==> src/rtl/fifo_pkg.sv <==
// Shared helpers for the async FIFO write side: pointer width, Gray encoding
// and the grant index type used inside the requester arbiter.
package fifo_pkg;

    localparam int GID_MAX_W = 8;

    typedef logic [GID_MAX_W-1:0] gid_t;

    function automatic int ptr_w(input int depth);
        return $clog2(depth);
    endfunction

    function automatic logic [31:0] bin2gray(input logic [31:0] b);
        return b ^ (b >> 1);
    endfunction

endpackage

==> src/rtl/fifo_wr_arbiter_rr_arbiter.sv <==
// Round-robin pick among N_REQ requests, search starts after (or at, when holding) last.
// Latency: purely combinational, grant valid in the same cycle as the requests.
// Backpressure: none of its own; the caller masks the grant when the FIFO is full.
module rr_arbiter
    import fifo_pkg::*;
#(
    parameter int N_REQ = 4,
    parameter int IW    = $clog2(N_REQ)
) (
    input  logic [N_REQ-1:0] req,
    input  logic [IW-1:0]    last,
    input  logic             hold,
    output logic [N_REQ-1:0] gnt,
    output logic [IW-1:0]    idx
);

    always_comb begin
        gid_t start;
        gid_t cand;
        logic found;
        gnt   = '0;
        idx   = '0;
        found = 1'b0;
        start = hold ? gid_t'(last) : gid_t'(last) + gid_t'(1);
        if (start >= gid_t'(N_REQ))
            start = '0;
        for (int k = 0; k < N_REQ; k++) begin
            cand = start + gid_t'(k);
            if (cand >= gid_t'(N_REQ))
                cand = cand - gid_t'(N_REQ);
            if (!found && req[cand[IW-1:0]]) begin
                found               = 1'b1;
                gnt[cand[IW-1:0]]   = 1'b1;
                idx                 = cand[IW-1:0];
            end
        end
    end

endmodule

==> src/rtl/fifo_wr_arbiter.sv <==
// Async FIFO write side: shares the memory write port among N_REQ requesters, owns wbin/wptr/wfull.
// Latency: zero, the granted word is written on the wclk edge that accepts it; wfull is registered.
// Backpressure: at most one req_ready per cycle, all forced low while wfull. FIFO_WR_BURST_EN adds burst hold.
module fifo_wr_arbiter
    import fifo_pkg::*;
#(
    parameter int N_REQ  = 4,
    parameter int WIDTH  = 8,
    parameter int DEPTH  = 16,
    parameter int BURST  = 4,
    localparam int ADDR  = ptr_w(DEPTH),
    localparam int IW    = $clog2(N_REQ)
) (
    input  logic                   wclk,
    input  logic                   wrst_n,
    input  logic [N_REQ-1:0]       req_valid,
    input  logic [N_REQ*WIDTH-1:0] req_data,
    output logic [N_REQ-1:0]       req_ready,
    input  logic [ADDR:0]          wq2_rptr,
    output logic                   wen,
    output logic [ADDR-1:0]        waddr,
    output logic [WIDTH-1:0]       wdata,
    output logic [ADDR:0]          wptr,
    output logic                   wfull,
    output logic [IW-1:0]          grant_id
);

`ifdef FIFO_WR_BURST_EN
    localparam bit BURST_EN = 1'b1;
`else
    localparam bit BURST_EN = 1'b0;
`endif
    localparam int PW  = ADDR + 1;
    localparam int BCW = $clog2(BURST + 1);
    localparam logic [BCW-1:0] BURST_V = BCW'(BURST);

    logic [ADDR:0]    wbin;
    logic [ADDR:0]    wbin_nxt;
    logic [ADDR:0]    gnext;
    logic [ADDR:0]    full_cmp;
    logic [IW-1:0]    last;
    logic [IW-1:0]    win;
    logic [N_REQ-1:0] gnt;
    logic [BCW-1:0]   bcnt;
    logic [BCW-1:0]   bcnt_inc;
    logic             hold;
    logic             accept;

    // bcnt stays zero without burst mode, so hold is never raised
    assign hold     = BURST_EN && (bcnt != '0) && (bcnt < BURST_V) && req_valid[last];
    assign bcnt_inc = hold ? bcnt + BCW'(1) : BCW'(1);

    rr_arbiter #(.N_REQ(N_REQ), .IW(IW)) u_rr (
        .req  (req_valid),
        .last (last),
        .hold (hold),
        .gnt  (gnt),
        .idx  (win)
    );

    assign req_ready = gnt & {N_REQ{~wfull}};
    assign accept    = |(req_valid & req_ready);
    assign wen       = accept;
    assign wdata     = req_data[win*WIDTH +: WIDTH];
    assign grant_id  = win;
    assign waddr     = wbin[ADDR-1:0];

    assign wbin_nxt = wbin + {{ADDR{1'b0}}, accept};
    assign gnext    = PW'(bin2gray(32'(wbin_nxt)));
    // Full when the next Gray pointer is a whole lap ahead of the synchronized read pointer
    assign full_cmp = {~wq2_rptr[ADDR:ADDR-1], wq2_rptr[ADDR-2:0]};

    always_ff @(posedge wclk or negedge wrst_n) begin
        if (!wrst_n) begin
            wbin  <= '0;
            wptr  <= '0;
            wfull <= 1'b0;
            last  <= IW'(N_REQ - 1);
            bcnt  <= '0;
        end else begin
            wbin  <= wbin_nxt;
            wptr  <= gnext;
            wfull <= (gnext == full_cmp);
            if (accept)
                last <= win;
            if (BURST_EN) begin
                if (accept)
                    bcnt <= (bcnt_inc == BURST_V) ? '0 : bcnt_inc;
                else if (!req_valid[last])
                    bcnt <= '0;
            end
        end
    end

endmodule

==> config.mk <==
export PLATFORM = asap7
export DESIGN_NAME = fifo_wr_arbiter
export DESIGN_NICKNAME = d
export VERILOG_FILES = /design/src/rtl/fifo_pkg.sv /design/src/rtl/fifo_wr_arbiter_rr_arbiter.sv /design/src/rtl/fifo_wr_arbiter.sv
export SDC_FILE = /design/constraint.sdc
export NUM_CORES = 1
export LEC_CHECK = 0
export BUFFER_PORTS_ARGS = -buffer_cell BUFx4_ASAP7_75t_R
export CELL_PAD_IN_SITES_DETAIL_PLACEMENT = 0
export CELL_PAD_IN_SITES_GLOBAL_PLACEMENT = 1
export CORE_MARGIN = 1.5
export CORE_UTILIZATION = 38
export CORNER = WC
export DETAILED_ROUTE_END_ITERATION = 12
export GPL_ROUTABILITY_DRIVEN = 0
export PLACE_DENSITY = 0.82
export RECOVER_POWER = 50
export SYNTH_ARGS = -nofsm -noshare
export SYNTH_HDL_FRONTEND = slang
export SYNTH_SLANG_ARGS = --single-unit
==> constraint.sdc <==
# times in ps, capacitances in fF
create_clock -name wclk -period 480 [get_ports wclk]
set_input_delay 96 -clock wclk [delete_from_list [all_inputs] [get_ports wclk]]
set_output_delay 96 -clock wclk [all_outputs]
set_load 3 [all_outputs]
**Word level (Yosys, flattened, before mapping)**

Index checks and enable logic that the tools add are counted.

- Flip-flop bits (word level): 13
- Bits of input ports: 43
- Word-level logic and storage cells: 79

- $add $sub $neg: 9
- $lt $le $gt $ge: 13
- Equal/unequal tests: 1
- Shifts and indexed selects: 1
- Muxes and demuxes: 32
- Bitwise logic cells: 8
- Reductions and logical operators: 11

Operator list:

| operator | count |
|---|---|
| >= comparator 8 x 3 -> 1 bit (second input constant) | 4 |
| variable part select 32 x 6 -> 8 bit | 1 |
| adder 8 x 2 -> 8 bit (second input constant) | 2 |
| two-way mux 2 bit | 8 |
| two-way mux 4 bit | 4 |
| < comparator 2 x 3 -> 1 bit (second input constant) | 4 |
| bitwise OR 4 bit | 3 |
| two-way mux 1 bit | 11 |
| adder 8 x 1 -> 8 bit (second input constant) | 1 |
| AND 4 bit | 2 |
| binary-select mux 1 bit (select 2 bit) | 4 |
| demux 1 bit (select 2 bit) | 4 |
| >= comparator 2 x 1 -> 1 bit (second input constant) | 4 |
| subtractor 2 x 1 -> 2 bit (second input constant) | 4 |
| logical AND 1 bit | 7 |
| adder 5 x 1 -> 5 bit | 1 |
| == test 5 bit | 1 |
| XOR 5 x 4 -> 5 bit | 1 |
| OR reduction 4 bit | 1 |
| adder 2 x 1 -> 3 bit (second input constant) | 1 |
| >= comparator 3 bit (second input constant) | 1 |
| logical NOT 1 bit | 3 |
| two-way mux 3 bit | 1 |
| inverter 2 bit | 1 |
| inverter 1 bit | 1 |

**Longest topological paths before layout**

Gate-level depths: netlist (run 1).

- Depth after elaboration: 23
- Gate-level depth with buffers: 7
- Depth with buffers taken out: 6

**By module**

A second synthesis (run 1) with hierarchy kept.

- Cells, all modules: 209
- Area, all modules: 23.022 um^2

By module, submodules not included:

| module | times used | cells an instance | area an instance (um^2) | sequential area each (um^2) |
|---|---|---|---|---|
| fifo_wr_arbiter | 1 | 138 | 15.746 | 4.549 |
| rr_arbiter | 1 | 71 | 7.275 | 0.000 |

**Worst setup path after synthesis (run 1)**

Ideal clock, no wire load.

- Path type: reg-to-output
- Start point: register last[1]
- End point: output wdata[6]
- Data arrival time: 367.9 ps
- Data required time: 384.0 ps
- Slack: 16.1 ps
- Stages on the path, launching flop included: 8
- Buffers on the path: 2
- Cell sequence: DFFASRHQNx1 -> BUFx6f -> AND2x2 -> AOI21x1 -> OA21x2 -> BUFx3 -> AO21x1 -> AOI22x1

- Word-level cells in the longest chain between the ends: 18

RTL lines:

| element | RTL line | source |
|---|---|---|
| start, declared | fifo_wr_arbiter.sv:41 | `logic [IW-1:0] last;` |
| start signal, assigned | fifo_wr_arbiter.sv:78 | `last <= IW'(N_REQ - 1);` |
| start signal, assigned | fifo_wr_arbiter.sv:85 | `last <= win;` |
| adder 2 x 1 -> 3 bit (*) | fifo_wr_arbiter_rr_arbiter.sv:24 | `start = hold ? gid_t'(last) : gid_t'(last) + gid_t'(1);` |
| >= comparator 8 x 3 -> 1 bit | fifo_wr_arbiter_rr_arbiter.sv:25 | `if (start >= gid_t'(N_REQ))` |
| two-way mux 3 bit (*) | fifo_wr_arbiter_rr_arbiter.sv:25 |  |
| parallel branches: the longest is 13 deep, another holds adder 8 x 1 -> 8 bit | -- |  |
| two-way mux 2 bit (*) | fifo_wr_arbiter_rr_arbiter.sv:31 | `if (!found && req[cand[IW-1:0]]) begin` |
| variable part select 32 x 6 -> 8 bit (*) | fifo_wr_arbiter.sv:64 | `assign wdata = req_data[win*WIDTH +: WIDTH];` |
| end, declared | fifo_wr_arbiter.sv:22 | `output logic [WIDTH-1:0] wdata,` |

Every way passes the cells marked *. The select of a mux whose other input is x is not followed.

**Final worst setup path (run 1)**

- Start point: register last[1]
- End point: output wdata[0]

The elaborated chain is that of the path after synthesis.

==> results of run 1 <==
## kinds of logic (layout without fill, tap and decap cells)
| group | after synthesis | in the layout | synth area share [%] |
|---|---|---|---|
| other cells | 1 | 12 | 0.189 |
| simple gates | 33 | 34 | 15.0 |
| flops | 12 | 12 | 19.6 |
| xor+xnor | 13 | 13 | 9.11 |
| buf+inv | 56 | 137 | 13.6 |
| compound gates | 85 | 87 | 42.5 |
## state kept, by name, indices dropped and copies added, names as in the netlist
register,count
last,2
wbin,5
wfull,1
wptr,4
## cell usage in the layout (no fill, tap or decap), drive strengths merged
cell type	instances
AND2	5
AND3	4
AND4	6
AND5	1
AO21	23
AO22	1
AO221	9
AO32	2
AOI21	2
AOI22	16
BUF	95
DFFASRHQN	12
INV	42
NAND2	4
NOR2	3
NOR3	1
OA21	11
OA211	17
OAI21	6
OR2	3
OR3	4
OR4	3
TIEHI	12
XNOR2	12
XOR2	1
## worst max-delay path: stages, from the launching register on
cell and delay, ps:
DFFASRHQNx1 117, BUFx3 50, OR3x1 52, OA21x2 39
BUFx6f 38, AOI22x1 29, AOI22x1 24, BUFx6f 31
## layout make-up
class	instances	area [sq um]
fill	348	24.7
multi-input combinational	134	15.8
timing repair buffer	92	9.37
sequential	12	4.55
inverter	42	1.95
tap	56	1.63
tie	12	0.525
clock buffer	3	0.219
## power groups by stage
stage / clock [mW] / combinational (mW) / sequential [mW]
floorplan: 0 / 0.207 / 0.0504
global placement: 0 / 0.275 / 0.0554
detailed placement: 0 / 0.276 / 0.0554
CTS: 0.0126 / 0.297 / 0.0546
global route: 0.0135 / 0.307 / 0.0555
finish: 0.0123 / 0.295 / 0.0546
## final timing paths
kind / to / startpoint
setup reg to reg: wfull / wbin[1]
min in group wclk: wfull / wq2_rptr[3]
setup / recovery: wdata[0] / last[1]
hold / removal: wbin[3] / wrst_n
max in group asynchronous: last[1] / wrst_n
hold reg to reg: wptr[2] / wbin[3]
## per-stage QoR
stage                     setup slack (ps)  cell area, sq um  cells
after CTS                            -58.2              34.1    351
final                                -59.9              34.1    351
after floorplan                       16.1              23.7    211
after global routing                 -74.8              34.1    351
after global placement               -27.3              32.8    342
after detailed placement             -24.8              32.8    342
## routing by layer
metal  global-route usage, %  routed length [microns]  vias up
M4                      2.37                       74       38
M1                         -                        -      895
M2                      15.2                      240     1200
M5                      2.27                       38        0
M3                      11.4                      275      173
M7                         0                        0        -
M6                         0                        0        0
## repair_timing
item / in CTS / in global routing
cloned: 3 / 0
endpoints found under the setup margin: 13 / 13
pin swaps: 19 / 4
setup buffers: 3 / 0
resized for setup: 27 / 1
==> impl_metrics.yaml, run 1 <==
critical_path:
  reg2reg_slack_ps: 77
  crit_path_start_kind: "flip-flop"
  crit_type: "flip-flop to output port"
  worstPathMaxFanout: 8
  crit_arrival_ps: 444
  ff2ff_path_depth: 5
  crit_path_end_kind: "output port"
  crit_required_ps: 384
global_route:
  grt_usage_pct: 6.39
  grt_pass1_vias: 2033
  grt_pass1_wl_microns: 951
  grt_overflow_total: 0
  grt_max_degree: 18
logic_synthesis:
  synthCells: 200
  syn-cell-area_sq_um: 23.2
  synth_flop_cell: "DFFASRHQNx1"
  synth_area_leaders: "DFFASRHQNx1 20%, AOI22x1 10%, AO21x1 8.7%, OA211x2 8.5%, INVx1 7.0%"
  synth_warnings: 1
  synth_cell_types: 36
  synth-seq-cells: 12
  synth_most_common_cell: "INVx1"
  syn_area_per_cell_sq_um: 0.116
  synth-seq-area-share_pct: 19.6
  ys_async_sr_fraction_pct: 100
  synth_top_area_share_pct: 19.6
  ys_top_cells_by_count: "37 x INVx1, 23 x AO21x1, 17 x OA211x2"
  netlist.top_cell.by_area: "DFFASRHQNx1"
pwr:
  leakage_nw: 377
  power_frac_seq_pct: 15.1
  powerDensity_mw_per_mm2: 10600
  p_comb_share_pct: 81.5
  ir_drop_mv: 2.02
  p_sw_mw: 0.155
  sw_frac_of_total_pct: 42.9
  power.total_mw: 0.362
  p_clk_share_pct: 3.4
  internal_power_mw: 0.206
sta:
  rsz0062_at_grt: "yes"
  fin_crit_sh_pct: 112
  worst_slew_pin_slew_ps: 103
  hold_viol: 0
  layout_setup_ws_ps: -59.9
  hold_slack_ps: 36.3
  post-route-min-period_ps: 540
  fin_setup_tns_ps: -639
  drv_slew: 0
  fmax_ghz: 1.85
  relSlewSlack_pct: 67.7
  setup_viol: 12
  fin_worst_skew_ps: 3.58
clock_tree:
  htree_num_levels: 1
  clk-insertion-delay-late_ps: 60
  cts_tree: "done"
  clock_sinks: 12
  clockBufferDepth: 2
  cts_buffers: 3
  cts_root_buffer: "BUFx2"
  clk_pin_slew_ps: 33
  ctsHoldBuffers: 0
flow_run:
  max-cap-violations: 0
finish:
  drive_gt1_share_pct: 52.9
  utilization_pct: 58.0
  antenna_cells: 0
  area_growth_pct: 47.0
  nets: 340
floorplanning:
  die_area_sq_um: 117
  pin_count: 68
  start_util_pct: 39.5
  rows: 28
  coreArea_sq_um: 58.8
  die_x_microns: 10.8
  fp.dieH_microns: 10.8
detailed_routing:
  drt_iter0_drc: 85
  wl_microns: 628
  drcViolationCount: 0
  vias_per_cell: 6.57
  antenna_left: 0
  wl_per_cell_microns: 1.79
  vias: 2306
  first_pass_iters: 4
run_status:
  status: "complete, but fails checks"
  violations: "negative setup slack"
placed_design:
  port_buffers: 67
  hpwl_microns: 490
worst_hold_path:
  hold_class: "input pin to asynchronous set/reset pin"
(Power assumes the default switching activity.)
==> run 2, diff against run 1 <==
--- a/config.mk
+++ b/config.mk
@@ -9,11 +9,12 @@
 export CELL_PAD_IN_SITES_DETAIL_PLACEMENT = 0
 export CELL_PAD_IN_SITES_GLOBAL_PLACEMENT = 1
 export CORE_MARGIN = 1.5
-export CORE_UTILIZATION = 38
+export CORE_UTILIZATION = 39
 export CORNER = WC
+export CTS_BUF_LIST = BUFx4_ASAP7_75t_R
 export DETAILED_ROUTE_END_ITERATION = 12
 export GPL_ROUTABILITY_DRIVEN = 0
-export PLACE_DENSITY = 0.82
+export PLACE_DENSITY = 0.84
 export RECOVER_POWER = 50
 export SYNTH_ARGS = -nofsm -noshare
 export SYNTH_HDL_FRONTEND = slang
==> run 2 against run 1 <==
Effect of this change:
- the flow still finishes with violations (negative setup slack)
- critical path depth shrank 1
- clock power grew 31%
- worst hold slack lost 5.8 ps
- final cell count grew 2.6%
- sequential cell count is the same
- non-clock buffer count grew 9
- wire length shrank 0.64%
- clock skew shrank 0.82 ps
- die area shrank 1.9%
- highest routed layer unchanged
==> impl_metrics.yaml, run 2 (same netlist as run 1, synthesis figures left out) <==
floorplanning:
  die_x_microns: 10.7
  fp.dieH_microns: 10.7
  pin_count: 68
  rows: 28
  die_area_sq_um: 115
  coreArea_sq_um: 58.0
  start_util_pct: 40.0
critical_path:
  cp_slowest_cell: "DFFASRHQNx1"
  crit_path_start_kind: "flip-flop"
  reg2reg_from: "last[1]"
  crit_path_end_kind: "output port"
  crit_type: "flip-flop to output port"
  path_buf_inv: 1
  reg2reg_slack_ps: 77
  crit_family: "compound AO/OA/AOI/OAI gates"
  crit_required_ps: 384
  path_cells: "AND2x2 -> AO21x2 -> AO221x1 -> OA211x2 -> AOI22x1 -> BUFx6f"
  cp_slowest_stage_delay_ps: 122
  worstPathMaxFanout: 8
  ff2ff_path_depth: 7
  reg2reg_to: "last[1]"
  crit_arrival_ps: 460
pwr:
  power.total_mw: 0.382
  ir_drop_mv: 2.19
  leakage_nw: 407
  powerDensity_mw_per_mm2: 10800
finish:
  drive_gt1_share_pct: 54.6
  instances_no_fill: 360
  layout_common_cells: "55 x BUFx4, 37 x INVx1, 23 x BUFx2, 22 x BUFx6f, 21 x AO21x1"
  final_common_cell: "BUFx4"
  antenna_cells: 0
  nets: 349
  area_growth_pct: 52.4
  top_register: "wbin"
  largest_register_ffs: 5
  reg_top3: "wbin: 5 flops, wptr: 4 flops, last: 2 flops"
detailed_routing:
  drt_iter0_drc: 96
  wl_microns: 624
  wl_per_cell_microns: 1.73
  vias: 2351
  vias_per_cell: 6.53
  antenna_left: 0
  first_pass_iters: 4
  drcViolationCount: 0
sta:
  fmax_ghz: 1.80
  setup_viol: 12
  rsz0062_at_grt: "yes"
  fin_crit_sh_pct: 116
  worst_slew_pin_slew_ps: 106
  drv_slew: 0
  hold_viol: 0
  relSlewSlack_pct: 66.9
  fin_worst_skew_ps: 2.76
  layout_setup_ws_ps: -76.1
  post-route-min-period_ps: 556
placed_design:
  port_buffers: 67
  hpwl_microns: 480
  dp_cells: 348
  place_ws_ps: -16.7
clock_tree:
  clockBufferDepth: 2
  clk-insertion-delay-late_ps: 68
  cts_tree: "done"
  ctsHoldBuffers: 0
  cts_buffers: 3
  cts_root_buffer: "BUFx4"
  htree_num_levels: 1
  clk_pin_slew_ps: 25
  clock_sinks: 12
global_route:
  grt_overflow_total: 0
  grt_max_degree: 26
  grt_usage_pct: 6.60
  grt_pass1_wl_microns: 989
  grt_pass1_vias: 2124
worst_hold_path:
  hold_class: "input pin to asynchronous set/reset pin"
run_status:
  status: "complete, but fails checks"
  violations: "negative setup slack"
flow_run:
  max-cap-violations: 0
==> run 2: cell types whose count changed in the layout (fill, tap and decap cells not counted), sizes merged <==
cell,before,now
OA21,11,12
BUF,95,104
OR3,4,3
==> run 2: how the worst max path moves through the flow <==
stage / startpoint / endpoint / slack, ps / cells past startpoint
floorplan: last[1] / wdata[6] / 16 / 7
global placement: last[1] / wdata[5] / -19 / 7
detailed placement: req_valid[1] / wdata[1] / -17 / 8
CTS: last[1] / wdata[5] / -76 / 6
global route: last[1] / wdata[7] / -87 / 6
finish: last[1] / wdata[4] / -76 / 6
==> run 2: where the power goes <==
group | switching [mW] | leakage, nW | total [mW] | internal (mW)
combinational | 0.140 | 373 | 0.312 | 0.172
clock | 0.00728 | 4.95 | 0.0161 | 0.00878
sequential | 0.0117 | 29.2 | 0.0539 | 0.0422
total | 0.159 | 407 | 0.382 | 0.223
==> run 2: metrics by stage <==
stage                     TNS [ps]  util [%]  cell area, sq um  hold WS (ps)
after global placement        -141      57.5              33.4           106
after detailed placement      -127      57.5              33.4           106
after floorplan                  0         -              23.7          53.2
after CTS                     -732      60.9              35.3          31.9
after global routing          -816      61.0              35.4          31.1
final                         -700      61.0              35.4          30.4
==> run 2: layout make-up <==
type	instances	area [sq um]
Tie cell	12	0.525
Timing Repair Buffer	101	10.5
Fill cell	336	22.6
Sequential cell	12	4.55
Multi-Input combinational cell	134	15.9
Clock buffer	3	0.306
Inverter	42	1.94
Tap cell	56	1.63
==> run 2: what timing repair did <==
action	4_1_cts	5_1_grt
setup buffers	5	1
pin swaps	27	10
endpoints found under the setup margin	12	14
resized for setup	39	6
gates cloned	4	0
==> run 2: per-layer routing <==
metal	routed length, microns	track usage [%]	vias to the layer above
M7	0	0	-
M6	0	0	0
M5	42	2.23	0
M4	77	2.37	41
M3	268	12.1	185
M2	235	15.5	1213
M1	-	-	912
==> run 3, diff against run 2 <==
--- a/config.mk
+++ b/config.mk
@@ -8,7 +8,6 @@
 export BUFFER_PORTS_ARGS = -buffer_cell BUFx4_ASAP7_75t_R
 export CELL_PAD_IN_SITES_DETAIL_PLACEMENT = 0
 export CELL_PAD_IN_SITES_GLOBAL_PLACEMENT = 1
-export CORE_MARGIN = 1.5
 export CORE_UTILIZATION = 39
 export CORNER = WC
 export CTS_BUF_LIST = BUFx4_ASAP7_75t_R
==> run 3 against run 2 <==
Effect of this change:
- global-route usage grew 1.0 points
- critical path depth is the same
- final cell count shrank 0.28%
- the run still ends with negative setup slack unresolved
- largest cell class unchanged
- register-to-register slack better by 8 ps
==> impl_metrics.yaml, run 3 (same netlist as run 1, synthesis figures left out) <==
run_status:
  status: "complete, but fails checks"
  violations: "negative setup slack"
global_route:
  grt_usage_pct: 7.64
  grt_pass1_vias: 2185
  grt_overflow_total: 0
  grt_max_degree: 24
  grt_pass1_wl_microns: 971
detailed_routing:
  vias: 2246
  antenna_left: 0
  first_pass_iters: 4
  vias_per_cell: 6.26
  drcViolationCount: 0
  wl_microns: 581
  wl_per_cell_microns: 1.62
  drt_iter0_drc: 68
pwr:
  sw_frac_of_total_pct: 41.5
  power.total_mw: 0.378
  leakage_nw: 398
  p_sw_mw: 0.157
  p_clk_share_pct: 4.2
  power_frac_seq_pct: 14.2
  ir_drop_mv: 2.23
  powerDensity_mw_per_mm2: 10800
  p_comb_share_pct: 81.6
  internal_power_mw: 0.221
sta:
  drv_slew: 0
  relSlewSlack_pct: 68.1
  fin_worst_skew_ps: 2.39
  post-route-min-period_ps: 551
  rsz0062_at_grt: "yes"
  fmax_ghz: 1.81
  hold_viol: 0
  hold_slack_ps: 31.0
  fin_crit_sh_pct: 115
  worst_slew_pin_slew_ps: 102
  layout_setup_ws_ps: -71.4
  setup_viol: 12
worst_hold_path:
  hold_class: "input pin to asynchronous set/reset pin"
clock_tree:
  ctsHoldBuffers: 0
  cts_root_buffer: "BUFx4"
  clockBufferDepth: 2
  cts_buffers: 3
  cts_tree: "done"
  htree_num_levels: 1
  clock_sinks: 12
  clk-insertion-delay-late_ps: 68
  clk_pin_slew_ps: 23
floorplanning:
  die_x_microns: 9.71
  rows: 28
  die_area_sq_um: 94.3
  start_util_pct: 40.0
  pin_count: 68
  coreArea_sq_um: 58.0
  fp.dieH_microns: 9.71
finish:
  largest_register_ffs: 5
  nets: 348
  num-fill-cells: 339
  reg_top3: "wbin: 5 flops, wptr: 4 flops, last: 2 flops"
  final_common_cell: "BUFx4"
  drive_gt1_share_pct: 54.1
  utilization_pct: 60.4
  layout_common_cells: "56 x BUFx4, 37 x INVx1, 22 x BUFx2, 21 x AO21x1, 19 x BUFx6f"
  antenna_cells: 0
  top_register: "wbin"
  area_growth_pct: 51.0
critical_path:
  reg2reg_from: "wfull"
  reg2reg_slack_ps: 86
  crit_required_ps: 384
  reg2reg_to: "wfull"
  ff2ff_path_depth: 5
  crit_type: "flip-flop to output port"
  crit_path_start_kind: "flip-flop"
  worstPathMaxFanout: 5
  crit_path_end_kind: "output port"
  crit_arrival_ps: 455
flow_run:
  max-cap-violations: 0
placed_design:
  port_buffers: 67
  place_ws_ps: -26.6
  hpwl_microns: 452
## run 3: how the worst max path moves through the flow
stage,startpoint,end,slack [ps]
detailed placement,last[1],wdata[3],-27
CTS,last[1],wdata[5],-69
global route,last[1],wdata[5],-84
finish,last[1],wdata[5],-71
global placement,last[1],wdata[0],-28
floorplan,last[1],wdata[6],16
## run 3: what timing repair did
action | in CTS | in global routing
pin swaps | 28 | 8
setup buffers | 7 | 2
cloned | 4 | 0
endpoints found under the setup margin | 13 | 14
resized for setup | 33 | 7
## run 3: cell type report
cell class,instances,area (sq um),share of cell area (%)
multi-input combinational,134,15.7,44.9
timing repair buffer,100,10.3,29.5
sequential,12,4.55,13.0
inverter,42,1.94,5.53
tap,56,1.63,4.66
tie,12,0.525,1.50
clock buffer,3,0.306,0.874
## run 3: critical path, cell delays in order, from the launching register on
cell,delay (ps)
DFFASRHQNx1,121
BUFx3,52
OR3x1,52
OA21x2,40
OA211x2,65
AOI22x1,26
BUFx6f,31
## run 3: metal layers
metal	up-vias	track usage [%]	routed length, microns
M5	0	3.21	37
M2	1139	18.3	229
M7	-	0	0
M1	910	-	-
M3	157	13.6	260
M6	0	0	0
M4	40	2.40	53
## run 3: per-stage QoR
| step | setup TNS [ps] | area [sq um] | cells |
|---|---|---|---|
| 3_5_place_dp | -220 | 33.1 | 345 |
| 6_report | -764 | 35.0 | 359 |
| 2_1_floorplan | 0 | 23.7 | 211 |
| 4_1_cts | -716 | 34.9 | 358 |
| 3_3_place_gp | -231 | 33.1 | 345 |
| 5_1_grt | -913 | 35.0 | 359 |
## run 3: power by group through the flow
stage	clock network, mW	registers (mW)	logic, mW
2_1_floorplan	0	0.0504	0.207
3_3_place_gp	0	0.0541	0.279
3_5_place_dp	0	0.0543	0.280
4_1_cts	0.0160	0.0537	0.308
5_1_grt	0.0169	0.0548	0.322
6_report	0.0157	0.0537	0.308
